## src/rtl/mem_stage.sv

```systemverilog
// rtl/mem_stage.sv - MEM pipeline stage: data-memory access FSM, branch resolve, MEM/WB register
//
// Optional feature macro: MEM_TIMEOUT_EN (ACCESS timeout counter plus sticky mem_err)
//
// Ports:
//   clk, rst                 clock, asynchronous active-high reset
//   in_valid .. mem_write    EX/MEM register contents (data + control)
//   stall                    hold EX/MEM and earlier stages (combinational)
//   pc_src, pc_target        branch decision and target (combinational)
//   dmem_req/we/addr/wdata   registered data-memory request
//   dmem_ack, dmem_rdata     memory completion and load data
//   wb_*                     MEM/WB register outputs
//   mem_err                  sticky access-timeout flag
module mem_stage #(
    parameter int DATA_W  = 64,
    parameter int ADDR_W  = 32,
    parameter int PC_W    = 32,
    parameter int TIMEOUT = 16
) (
    input  logic              clk,
    input  logic              rst,
    input  logic              in_valid,
    input  logic [DATA_W-1:0] alu_result,
    input  logic [DATA_W-1:0] rs2_data,
    input  logic [4:0]        rd_addr,
    input  logic [PC_W-1:0]   pc_branch,
    input  logic              zero,
    input  logic              mem_to_reg,
    input  logic              reg_write,
    input  logic              branch,
    input  logic              mem_read,
    input  logic              mem_write,
    output logic              stall,
    output logic              pc_src,
    output logic [PC_W-1:0]   pc_target,
    output logic              dmem_req,
    output logic              dmem_we,
    output logic [ADDR_W-1:0] dmem_addr,
    output logic [DATA_W-1:0] dmem_wdata,
    input  logic              dmem_ack,
    input  logic [DATA_W-1:0] dmem_rdata,
    output logic              wb_valid,
    output logic [DATA_W-1:0] wb_mem_data,
    output logic [DATA_W-1:0] wb_alu_data,
    output logic [4:0]        wb_rd_addr,
    output logic              wb_mem_to_reg,
    output logic              wb_reg_write,
    output logic              mem_err
);

    typedef enum logic {
        IDLE   = 1'b0,
        ACCESS = 1'b1
    } state_t;

    state_t state_q, state_d;

    logic              dmem_req_q, dmem_req_d;
    logic              dmem_we_q, dmem_we_d;
    logic [ADDR_W-1:0] dmem_addr_q, dmem_addr_d;
    logic [DATA_W-1:0] dmem_wdata_q, dmem_wdata_d;
    logic              wb_valid_q, wb_valid_d;
    logic [DATA_W-1:0] wb_mem_data_q, wb_mem_data_d;
    logic [DATA_W-1:0] wb_alu_data_q, wb_alu_data_d;
    logic [4:0]        wb_rd_addr_q, wb_rd_addr_d;
    logic              wb_mem_to_reg_q, wb_mem_to_reg_d;
    logic              wb_reg_write_q, wb_reg_write_d;

    logic mem_op;
    logic timeout_hit;
    logic complete;

    assign mem_op = in_valid & (mem_read | mem_write);

`ifdef MEM_TIMEOUT_EN
    localparam int CNT_W = $clog2(TIMEOUT + 1);

    logic [CNT_W-1:0] cnt_q, cnt_d;
    logic             mem_err_q, mem_err_d;

    // cnt_q counts completed ACCESS cycles; the TIMEOUT-th ACCESS cycle ends the access.
    assign timeout_hit = (state_q == ACCESS) && (cnt_q == CNT_W'(TIMEOUT - 1));

    always_comb begin
        cnt_d     = '0;
        mem_err_d = mem_err_q;
        if (state_q == ACCESS && !complete) begin
            cnt_d = cnt_q + 1'b1;
        end
        if (timeout_hit && !dmem_ack) begin
            mem_err_d = 1'b1;
        end
    end

    always_ff @(posedge clk or posedge rst) begin
        if (rst) begin
            cnt_q     <= '0;
            mem_err_q <= 1'b0;
        end else begin
            cnt_q     <= cnt_d;
            mem_err_q <= mem_err_d;
        end
    end

    assign mem_err = mem_err_q;
`else
    logic unused_timeout_cfg;
    assign unused_timeout_cfg = (TIMEOUT == 0);
    assign timeout_hit        = 1'b0;
    assign mem_err            = 1'b0;
`endif

    assign complete  = (state_q == ACCESS) && (dmem_ack || timeout_hit);
    assign pc_src    = in_valid & branch & zero;
    assign pc_target = pc_branch;

    // stall drops in the completion cycle so EX/MEM advances on the same edge
    // that writes the finished instruction into MEM/WB.
    always_comb begin
        if (state_q == IDLE) begin
            stall = mem_op;
        end else begin
            stall = !complete;
        end
    end

    always_comb begin
        state_d         = state_q;
        dmem_req_d      = dmem_req_q;
        dmem_we_d       = dmem_we_q;
        dmem_addr_d     = dmem_addr_q;
        dmem_wdata_d    = dmem_wdata_q;
        wb_valid_d      = 1'b0;
        wb_mem_data_d   = wb_mem_data_q;
        wb_alu_data_d   = wb_alu_data_q;
        wb_rd_addr_d    = wb_rd_addr_q;
        wb_mem_to_reg_d = wb_mem_to_reg_q;
        wb_reg_write_d  = wb_reg_write_q;

        case (state_q)
            IDLE: begin
                if (mem_op) begin
                    // write wins when both read and write are set
                    state_d      = ACCESS;
                    dmem_req_d   = 1'b1;
                    dmem_we_d    = mem_write;
                    dmem_addr_d  = alu_result[ADDR_W-1:0];
                    dmem_wdata_d = rs2_data;
                end else begin
                    wb_valid_d      = in_valid;
                    wb_mem_data_d   = '0;
                    wb_alu_data_d   = alu_result;
                    wb_rd_addr_d    = rd_addr;
                    wb_mem_to_reg_d = mem_to_reg;
                    wb_reg_write_d  = reg_write;
                end
            end
            ACCESS: begin
                if (complete) begin
                    state_d         = IDLE;
                    dmem_req_d      = 1'b0;
                    wb_valid_d      = 1'b1;
                    // a timed-out load returns zero rather than whatever is on the bus
                    wb_mem_data_d   = (dmem_we_q || !dmem_ack) ? '0 : dmem_rdata;
                    wb_alu_data_d   = alu_result;
                    wb_rd_addr_d    = rd_addr;
                    wb_mem_to_reg_d = mem_to_reg;
                    wb_reg_write_d  = reg_write;
                end
            end
            default: state_d = IDLE;
        endcase
    end

    always_ff @(posedge clk or posedge rst) begin
        if (rst) begin
            state_q         <= IDLE;
            dmem_req_q      <= 1'b0;
            dmem_we_q       <= 1'b0;
            dmem_addr_q     <= '0;
            dmem_wdata_q    <= '0;
            wb_valid_q      <= 1'b0;
            wb_mem_data_q   <= '0;
            wb_alu_data_q   <= '0;
            wb_rd_addr_q    <= '0;
            wb_mem_to_reg_q <= 1'b0;
            wb_reg_write_q  <= 1'b0;
        end else begin
            state_q         <= state_d;
            dmem_req_q      <= dmem_req_d;
            dmem_we_q       <= dmem_we_d;
            dmem_addr_q     <= dmem_addr_d;
            dmem_wdata_q    <= dmem_wdata_d;
            wb_valid_q      <= wb_valid_d;
            wb_mem_data_q   <= wb_mem_data_d;
            wb_alu_data_q   <= wb_alu_data_d;
            wb_rd_addr_q    <= wb_rd_addr_d;
            wb_mem_to_reg_q <= wb_mem_to_reg_d;
            wb_reg_write_q  <= wb_reg_write_d;
        end
    end

    assign dmem_req      = dmem_req_q;
    assign dmem_we       = dmem_we_q;
    assign dmem_addr     = dmem_addr_q;
    assign dmem_wdata    = dmem_wdata_q;
    assign wb_valid      = wb_valid_q;
    assign wb_mem_data   = wb_mem_data_q;
    assign wb_alu_data   = wb_alu_data_q;
    assign wb_rd_addr    = wb_rd_addr_q;
    assign wb_mem_to_reg = wb_mem_to_reg_q;
    assign wb_reg_write  = wb_reg_write_q;

endmodule

```

## config.mk

```make
export PLATFORM = asap7
export DESIGN_NAME = mem_stage
export DESIGN_NICKNAME = d
export VERILOG_FILES = /design/src/rtl/mem_stage.sv
export SDC_FILE = /design/constraint.sdc
export NUM_CORES = 1
export LEC_CHECK = 0
export ABC_AREA = 1
export BUFFER_PORTS_ARGS = -buffer_cell BUFx4_ASAP7_75t_R
export CELL_PAD_IN_SITES_DETAIL_PLACEMENT = 0
export CELL_PAD_IN_SITES_GLOBAL_PLACEMENT = 2
export CORE_MARGIN = 1.5
export CORE_UTILIZATION = 28
export CORNER = TC
export CTS_CLUSTER_DIAMETER = 10
export DETAILED_ROUTE_END_ITERATION = 10
export GPL_TIMING_DRIVEN = 1
export MAX_ROUTING_LAYER = M5
export PLACE_DENSITY = 0.81
export SLEW_MARGIN = 20
export SYNTH_ARGS = -nofsm -noshare
export SYNTH_HDL_FRONTEND = slang
export SYNTH_SLANG_ARGS = --single-unit
```

## constraint.sdc

```tcl
# times in ps, capacitances in fF
create_clock -name clk -period 1140 [get_ports clk]
set_clock_uncertainty 10 [all_clocks]
set_input_delay 57 -clock clk [delete_from_list [all_inputs] [get_ports clk]]
set_output_delay 57 -clock clk [all_outputs]
set_load 0.5 [all_outputs]
```

==> results of run 1 <==
==> cell type report <==
cell class / count / area share (%)
sequential: 235 / 35.8
timing repair buffer: 704 / 27.1
multi-input combinational: 546 / 23.8
inverter: 239 / 4.21
tie: 236 / 4.14
clock buffer: 23 / 2.46
tap: 180 / 2.11
clock inverter: 6 / 0.456
==> worst max-delay path: stages (launching register included) <==
cell and delay, ps:
DFFASRHQNx1 76, NOR2x1 23, BUFx6f 47, AOI21x1 130, BUFx6f 44, BUFx24 26
INVx1 29, BUFx4 35
==> kinds of logic after synthesis <==
kind of cell / Yosys count
other: 2
buffers and inverters: 339
AO/OA/AOI/OAI: 235
flip-flops: 235
AND/OR/NAND/NOR: 311
==> metal layers <==
| metal | GRT usage, % | up-vias | part of all wire, % |
|---|---|---|---|
| M1 | - | 4812 | - |
| M2 | 17.0 | 7043 | 39 |
| M3 | 13.4 | 772 | 43 |
| M4 | 3.30 | 306 | 11 |
| M5 | 2.65 | 0 | 6.4 |
| M6 | - | 0 | 0 |
| M7 | - | - | 0 |
==> worst min-delay path by stage <==
| stage | from | end | slack (ps) | depth (start not counted) |
|---|---|---|---|---|
| floorplan | dmem_req | dmem_req | 44 | 1 |
| global placement | dmem_wdata[43] | dmem_wdata[43] | 46 | 1 |
| detailed placement | dmem_addr[9] | dmem_addr[9] | 47 | 1 |
| CTS | rs2_data[15] | dmem_wdata[15] | 0.02 | 4 |
| global route | rs2_data[58] | dmem_wdata[58] | 0.3 | 4 |
| finish | mem_read | wb_valid | 6 | 3 |
==> power by group <==
group	internal, mW	switching, mW
Clock	0.116	0.0962
Sequential	0.249	0.0274
Combinational	0.131	0.122
Total	0.496	0.245
==> through the flow <==
step                total power, mW  instance area (µm²)  cells
floorplan                     0.405                  178   1356
global placement              0.515                  221   1890
detailed placement            0.516                  221   1890
CTS                           0.745                  246   2160
global route                  0.771                  249   2169
finish                        0.741                  249   2169
==> placed cells by master (no fill, tap or decap), types with 7 or more instances in the layout <==
cell / netlist / routed
BUFx8: 0 / 7
BUFx2: 60 / 242
OAI21x1: 232 / 232
BUFx4: 4 / 442
INVx1: 239 / 238
NAND2x1: 241 / 241
DFFASRHQNx1: 235 / 235
NAND3x1: 64 / 64
TIEHIx1: 1 / 235
BUFx16f: 0 / 16
==> metrics.cfg, run 1 <==
[sta]
worst_slack_ps = 504
finalMaxSlewViolations = 0
whs_ps = 5.90
fmax_mhz = 1570
tightest_slew_ps = 252
fin_setup_tns_ps = 0
hold_violations = 0
setup_viol = 0
rsz0062_at_grt = false
finalCriticalPeriod_ps = 636
timing.final.crit_share_pct = 55.8
slew_headroom_pct = 21.2

[cts]
htreeDepth = 1
cts-root-buf = BUFx8
cts_resized = 0
cts_made_buffers = 17
cts_tree = done
post-cts-setup-buffers = 0
clkSinkCount = 235
cts_hold_buf = 241
clk_path_buf_depth = 3
clk_latency_ps = 89
path_clk_slew_ps = 17

[logic_synthesis]
synth.top_cells.by_count = NAND2x1 (241), INVx1 (239), DFFASRHQNx1 (235), OAI21x1 (232), NAND3x1 (64)
async_flop_share_pct = 100
synth_cell_types = 20
synthCells = 1122
synth.cell_area_um2 = 168
synth_top_area_share_pct = 53.2
synth-simple-area-share_pct = 19.0
synthXorXnorAreaFrac_pct = 0
synthAdderAreaFrac_pct = 0
synth_comb_area_leader = simple AND/OR/NAND/NOR gates
yosys_register_bits = 235
synthFlopType = DFFASRHQNx1
yosysMostFrequentCell = NAND2x1
synth_compound_area_share_pct = 16.4
avgSynthCellArea_um2 = 0.149
yosys.area.top_type = DFFASRHQNx1
yosys_warnings = 1
synthTopCellsByArea = DFFASRHQNx1 (53%), OAI21x1 (16%), NAND2x1 (13%)
seq_area_frac_synth_pct = 53.2

[grt]
grt_usage_pct = 9.55
grt_pass1_wl_um = 7190
gr-total-overflow = 0
grt_pass1_vias = 12400
grt_max_degree = 115

[power]
power_density_nw_per_um2 = 2970
p_leak_nw = 185
vdd_drop_max_v = 0.000948

[status]
run_status = finished, final reports clean

[placed_design]
dp_hpwl_um = 3450
pre_cts_ws_ps = 560
port_buffers = 442
gp_congestion = 0.598

[setup_path]
r2r_cells = 7
startpoint_type = flip-flop
r2r_slack_ps = 575
end_kind = output pin
critical_path_class = reg2out
worstPathArrival_ps = 569
r2r_end = wb_mem_data[59]
crit_end = stall
r2r-start = state_q
worstPathMaxFanout = 72
cp-startpoint = state_q
cp.required_ps = 1073

[cells_and_area]
fin_nets = 2218
fillers = 2872
final_util_pct = 42.0
regArea_um2 = 89.1
n_antenna_cell = 0
drive_above_1_share_pct = 37.0
multi_input_area_um2 = 59.3
syn_to_final_growth_pct = 48.7

[drt]
num_vias = 12900
dr_wl_m4_um = 534
wl_per_cell_um = 2.15
wl_m2_um = 1820
totalWireLength_um = 4660
viasPerCell = 5.96
wl_m3_um = 2010
drt_first_pass_iters = 4
drt-initial-drc-count = 210
postRouteAntennaNets = 0
route.detailed.drc = 0

[floorplan]
die_x_um = 27.5
fp-row-count = 90
initial_utilization_pct = 28.2
fp.dieH_um = 27.5
pin_count = 508
core_um2 = 593
die_area_um2 = 754

[min_path]
hp-class = in2reg

[flow_run]
cap_violations = 0

Power figures use the tool's default switching activity.
==> run 2, diff against run 1 <==
Clock period 1140 ps to 650 ps, I/O delays scaled along.
==> metrics.cfg, run 2 (synthesis gave the netlist of run 1 again) <==
[cts]
path_clk_slew_ps = 14  ; -3 ps
clk_path_buf_depth = 3  ; unchanged
clk_latency_ps = 84  ; -4 ps
htreeDepth = 1  ; unchanged
clkSinkCount = 235  ; unchanged
cts_tree = done
cts_made_buffers = 18  ; +1
cts-root-buf = BUFx8

[sta]
fin_setup_tns_ps = 0  ; unchanged
slew_headroom_pct = 25.4  ; +4.2 points
fmax_mhz = 2390
finalMaxSlewViolations = 0  ; unchanged
tightest_slew_ps = 239  ; -13.5 ps
rsz0062_at_grt = false
timing.final.crit_share_pct = 64.5
finalCriticalPeriod_ps = 419
whs_ps = 2.74  ; -3.16 ps
setup_viol = 0  ; unchanged
hold_violations = 0  ; unchanged

[setup_path]
cp.required_ps = 716  ; -357 ps
end_kind = flip-flop
worstPathMaxFanout = 82  ; +14%
cp_slowest_cell = NOR2x1
max_stage_delay_ps = 91  ; -39 ps
r2r_slack_ps = 231  ; -344 ps
r2r_end = dmem_wdata[21]
crit_chain = NAND2x1 > NOR2x1 > BUFx10 > NAND2x1 > BUFx2 > OAI21x1
r2r-start = state_q
worstPathArrival_ps = 485  ; -84 ps
r2r_cells = 6  ; -1
critical_path_class = reg2reg
startpoint_type = flip-flop
worst_path_most_repeated_cell = NAND2x1

[min_path]
hold_path_end = dmem_req
hp-class = in2reg
whs_path_depth = 5  ; +2
hold_start = dmem_ack

[power]
p_leak_nw = 212  ; +14%
p_clk_share_pct = 29.1  ; +0.5 points
p_sw_share_pct = 33.2  ; +0.079 points
vdd_drop_max_v = 0.00198  ; +110%
power_density_nw_per_um2 = 5000  ; +68%
p_int_mw = 0.913  ; +84%
p_seq_share_pct = 35.5  ; -1.8 points
p_switching_mw = 0.453  ; +85%
design_power_total_mw = 1.37  ; +84%
comb_power_share_pct = 35.4  ; +1.3 points

[drt]
viasPerCell = 5.75  ; -3.6%
totalWireLength_um = 4900  ; +5.3%
postRouteAntennaNets = 0  ; unchanged
wl_per_cell_um = 1.95  ; -9.1%
num_vias = 14400  ; +12%
drt_first_pass_iters = 3  ; -1
route.detailed.drc = 0  ; unchanged
drt-initial-drc-count = 247  ; +18%

[cells_and_area]
fin_cells = 2514  ; +16%
fin_nets = 2561  ; +15%
drive_above_1_share_pct = 46.3  ; +9.3 points
layout_commonest_cell = BUFx2
n_antenna_cell = 0  ; unchanged
stdcell_area_um2 = 273  ; +9.7%
layout_common_cells = BUFx2 (589), BUFx4 (442), NAND2x1 (241)
syn_to_final_growth_pct = 63.2

[grt]
grt_pass1_vias = 12900  ; +3.6%
grt-busiest-layer = M2
grtUsagem2_pct = 16.7  ; -0.27 points
grt_max_degree = 93  ; -19%
m3_usage_pct = 13.5  ; +0.19 points
grt_use_m4_pct = 3.90  ; +0.60 points
gr-total-overflow = 0  ; unchanged
grt_pass1_wl_um = 7270  ; +1.1%
grt_usage_pct = 9.71  ; +0.15 points

[placed_design]
port_buffers = 442  ; unchanged
dp.cells = 1890  ; unchanged
dp_hpwl_um = 3440  ; -0.26%
gp_congestion = 0.601  ; +0.60%
dpl_cell_area_um2 = 221  ; +0.14%

[floorplan]
fp.dieH_um = 27.5  ; unchanged
die_area_um2 = 754  ; unchanged
core_um2 = 593  ; unchanged
initial_utilization_pct = 28.2  ; unchanged
fp-row-count = 90  ; unchanged
pin_count = 508  ; unchanged
die_x_um = 27.5  ; unchanged

[flow_run]
cap_violations = 0  ; unchanged

[status]
run_status = finished, final reports clean

[run 2: cell count changes in the layout (fill, tap and decap cells not counted), sizes merged]
cell / delta
BUF: +342
INV: +3
[run 2: routing by layer]
layer | share of wire [%] | routed length (µm)
M6 | 0 | 0
M7 | 0 | 0
M2 | 38 | 1850
M5 | 5.4 | 263
M3 | 45 | 2190
M4 | 12 | 605
[run 2: per-stage QoR]
stage	utilization [%]	setup slack [ps]
4_1_cts	43.4	230
3_3_place_gp	37.3	275
5_1_grt	46.1	215
3_5_place_dp	37.3	270
6_report	46.1	231
2_1_floorplan	-	292
[run 2: timing repair]
item / in CTS / in global routing
setup buffers: 0 / 0
endpoints found under the hold margin: 324 / 175
gates resized for setup: 0 / 0
hold buffers: 385 / 204
[run 2: worst max-delay path by stage]
stage	from	to	slack (ps)	cells past startpoint
after floorplan	rst	dmem_addr[0]	292	1
after global placement	state_q	wb_alu_data[24]	275	5
after detailed placement	state_q	wb_alu_data[24]	270	5
after CTS	state_q	stall	230	5
after global routing	state_q	dmem_wdata[21]	215	6
final	state_q	dmem_wdata[21]	231	6
[run 2: layout make-up]
cell class                 count  area, µm²
multi-input combinational    546       59.3
fill                        2923        320
tap                          180       5.25
timing repair buffer        1046       91.1
clock inverter                 9       1.43
clock buffer                  23       6.42
tie                          236       10.3
inverter                     239       10.5
sequential                   235       89.1
[run 2: worst max-delay path, delay by kind of cell, from the launching register on]
| family | cells | cell delay, ps |
|---|---|---|
| AO/OA/AOI/OAI | 1 | 10 |
| buffers and inverters | 2 | 102 |
| AND/OR/NAND/NOR | 3 | 158 |
| flip-flops | 1 | 74 |
[run 2: power groups by stage]
stage	logic, mW	registers (mW)	clock network, mW
global route	0.511	0.489	0.419
floorplan	0.221	0.488	0
finish	0.483	0.485	0.398
CTS	0.459	0.485	0.407
detailed placement	0.413	0.493	0
global placement	0.411	0.492	0
==> run 3, diff against run 2 <==
Settings changed: ABC_AREA 1 to 0, PLACE_DENSITY 0.81 to 0.86.
Clock period 650 ps to 380 ps, I/O delays scaled along.
==> metrics.cfg, run 3 <==
[logic_synthesis]
seq_area_frac_synth_pct = 59.5  ; +6.4 points
synth.top_cells.by_count = INVx1 (236), DFFASRHQNx1 (235), OA21x2 (167), OR2x2 (97), BUFx2 (84)
synthFlopType = DFFASRHQNx1
yosys_warnings = 1  ; unchanged
synthTopCellsByArea = DFFASRHQNx1 (60%), OA21x2 (11%), INVx1 (6.9%)
yosys.area.top_type = DFFASRHQNx1
synth.cell_area_um2 = 150  ; -11%
avgSynthCellArea_um2 = 0.153  ; +2.2%
yosysMostFrequentCell = INVx1
synth_top_area_share_pct = 59.5  ; +6.4 points
async_flop_share_pct = 100  ; unchanged
synth_cell_types = 18  ; -10%
yosys_register_bits = 235  ; unchanged
synthCells = 981  ; -13%

[sta]
fmax_mhz = 2760
fin_setup_tns_ps = 0  ; unchanged
worst_slack_ps = 17.3  ; -214 ps
timing.final.crit_share_pct = 95.4
setup_viol = 0  ; unchanged
finalMaxSlewViolations = 0  ; unchanged
whs_ps = 0.995  ; -1.75 ps
hold_violations = 0  ; unchanged
rsz0062_at_grt = false
tightest_slew_ps = 257  ; +18.7 ps
finalCriticalPeriod_ps = 363
slew_headroom_pct = 19.6  ; -5.8 points

[floorplan]
core_um2 = 529  ; -11%
die_area_um2 = 682  ; -9.5%
fp-row-count = 85  ; -5.6%
die_x_um = 26.1  ; -4.9%
pin_count = 508  ; unchanged
initial_utilization_pct = 28.3  ; +0.035 points
fp.dieH_um = 26.1  ; -4.9%

[grt]
gr-total-overflow = 0  ; unchanged
grtUsagem2_pct = 16.9  ; +0.16 points
grt_max_degree = 91  ; -2.2%
grt_pass1_wl_um = 6940  ; -4.5%
grt_pass1_vias = 12500  ; -3.1%
grt-busiest-layer = M2
grt_use_m4_pct = 4.49  ; +0.58 points
m3_usage_pct = 15.2  ; +1.7 points
grt_usage_pct = 10.4  ; +0.66 points

[drt]
drt-initial-drc-count = 300  ; +21%
wl_per_cell_um = 2.02  ; +3.8%
totalWireLength_um = 4970  ; +1.4%
viasPerCell = 5.84  ; +1.6%
num_vias = 14300  ; -0.73%
route.detailed.drc = 0  ; unchanged
postRouteAntennaNets = 0  ; unchanged
drt_first_pass_iters = 5  ; +2

[power]
p_leak_nw = 211  ; -0.23%
vdd_drop_max_v = 0.00325  ; +64%
design_power_total_mw = 2.39  ; +75%
p_int_mw = 1.71  ; +87%
comb_power_share_pct = 38.8  ; +3.4 points
power_density_nw_per_um2 = 9140  ; +83%
p_sw_share_pct = 28.4  ; -4.7 points
p_seq_share_pct = 35.0  ; -0.5 points
p_clk_share_pct = 26.2  ; -2.9 points
p_switching_mw = 0.679  ; +50%

[cells_and_area]
syn_to_final_growth_pct = 74.6
layout_commonest_cell = BUFx2
fin_cells = 2456  ; -2.3%
fin_nets = 2515  ; -1.8%
final_util_pct = 49.4  ; +3.3 points
layout_common_cells = BUFx2 (679), BUFx4 (442), INVx1 (235), DFFASRHQNx1 (235), TIEHIx1 (235)
n_antenna_cell = 0  ; unchanged
drive_above_1_share_pct = 62.9  ; +17 points
stdcell_area_um2 = 261  ; -4.4%

[cts]
clk_path_buf_depth = 3  ; unchanged
cts_tree = done
path_clk_slew_ps = 16  ; +2 ps
clk_latency_ps = 85  ; about the same
cts_made_buffers = 16  ; -2
clkSinkCount = 235  ; unchanged
htreeDepth = 1  ; unchanged
cts-root-buf = BUFx8

[setup_path]
max_stage_delay_ps = 70  ; -21 ps
cp.required_ps = 351  ; -365 ps
cp_slowest_cell = DFFASRHQNx1
crit_chain = OA211x2 > OR2x4 > BUFx6f > BUFx4
critical_path_class = reg2out
worstPathMaxFanout = 35  ; -57%
startpoint_type = flip-flop
worstPathArrival_ps = 334  ; -151 ps
end_kind = output pin

[placed_design]
dp.cells = 1751  ; -7.4%
gp_congestion = 0.616  ; +2.4%
dp_hpwl_um = 3250  ; -5.6%
pre_cts_ws_ps = 70.6  ; -199 ps
dpl_cell_area_um2 = 205  ; -7.3%
port_buffers = 442  ; unchanged

[status]
run_status = finished, final reports clean

[flow_run]
cap_violations = 0  ; unchanged

[min_path]
hp-class = in2async

## run 3: path summary, 6_finish.rpt
path	from	endpoint	slack, ps	cells past startpoint
hold reg to reg	dmem_req	dmem_req	47	1
max in group asynchronous	rst	wb_mem_data[18]	229	6
setup reg to reg	state_q	wb_alu_data[29]	26	6
setup / recovery	state_q	stall	17	4
hold / removal	rst	dmem_wdata[31]	1	5
min in group clk	rs2_data[57]	dmem_wdata[57]	3	5
## run 3: cell families (layout without fill, tap and decap cells)
family                 after synthesis  after routing  synth area share (%)
DFF                                235            235                  59.5
buffers and inverters              334           1405                  12.1
other                                2            236                0.0585
and+or+nand+nor                    102            102                  5.96
AOI/OAI and AO/OA                  308            308                  22.3
## run 3: final cells by class
cell class              count  area (µm²)
clock inverters             3       0.525
flip-flops and latches    235        89.1
fillers                  2456         268
inverters                 236        10.4
repair buffers           1141        97.3
tie cells                 236        10.3
multi-input cells         410        42.4
well taps                 170        4.96
clock buffers              25        6.27
## run 3: repair_timing
item,in CTS,in global routing
setup buffers,0,0
resized for setup,0,1
endpoints found under the hold margin,316,227
hold buffers,358,319
endpoints found under the setup margin,0,1
## run 3: power groups by stage
stage	Combinational, mW	Sequential (mW)	Clock (mW)
6_report	0.927	0.837	0.625
4_1_cts	0.843	0.837	0.632
3_3_place_gp	0.731	0.849	0
5_1_grt	0.974	0.843	0.654
2_1_floorplan	0.410	0.846	0
3_5_place_dp	0.733	0.850	0
## run 3: worst max-delay path: cells and delay by family, from the launching register on
family,cells,cell delay [ps]
flip-flops,1,70
AO/OA/AOI/OAI,1,50
AND/OR/NAND/NOR,1,44
buffers and inverters,2,73
## run 3: routing by layer
metal / wire length (µm) / share of wire [%]
M2: 1680 / 34
M3: 2350 / 47
M4: 686 / 14
M5: 257 / 5.2
M6: 0 / 0
M7: 0 / 0
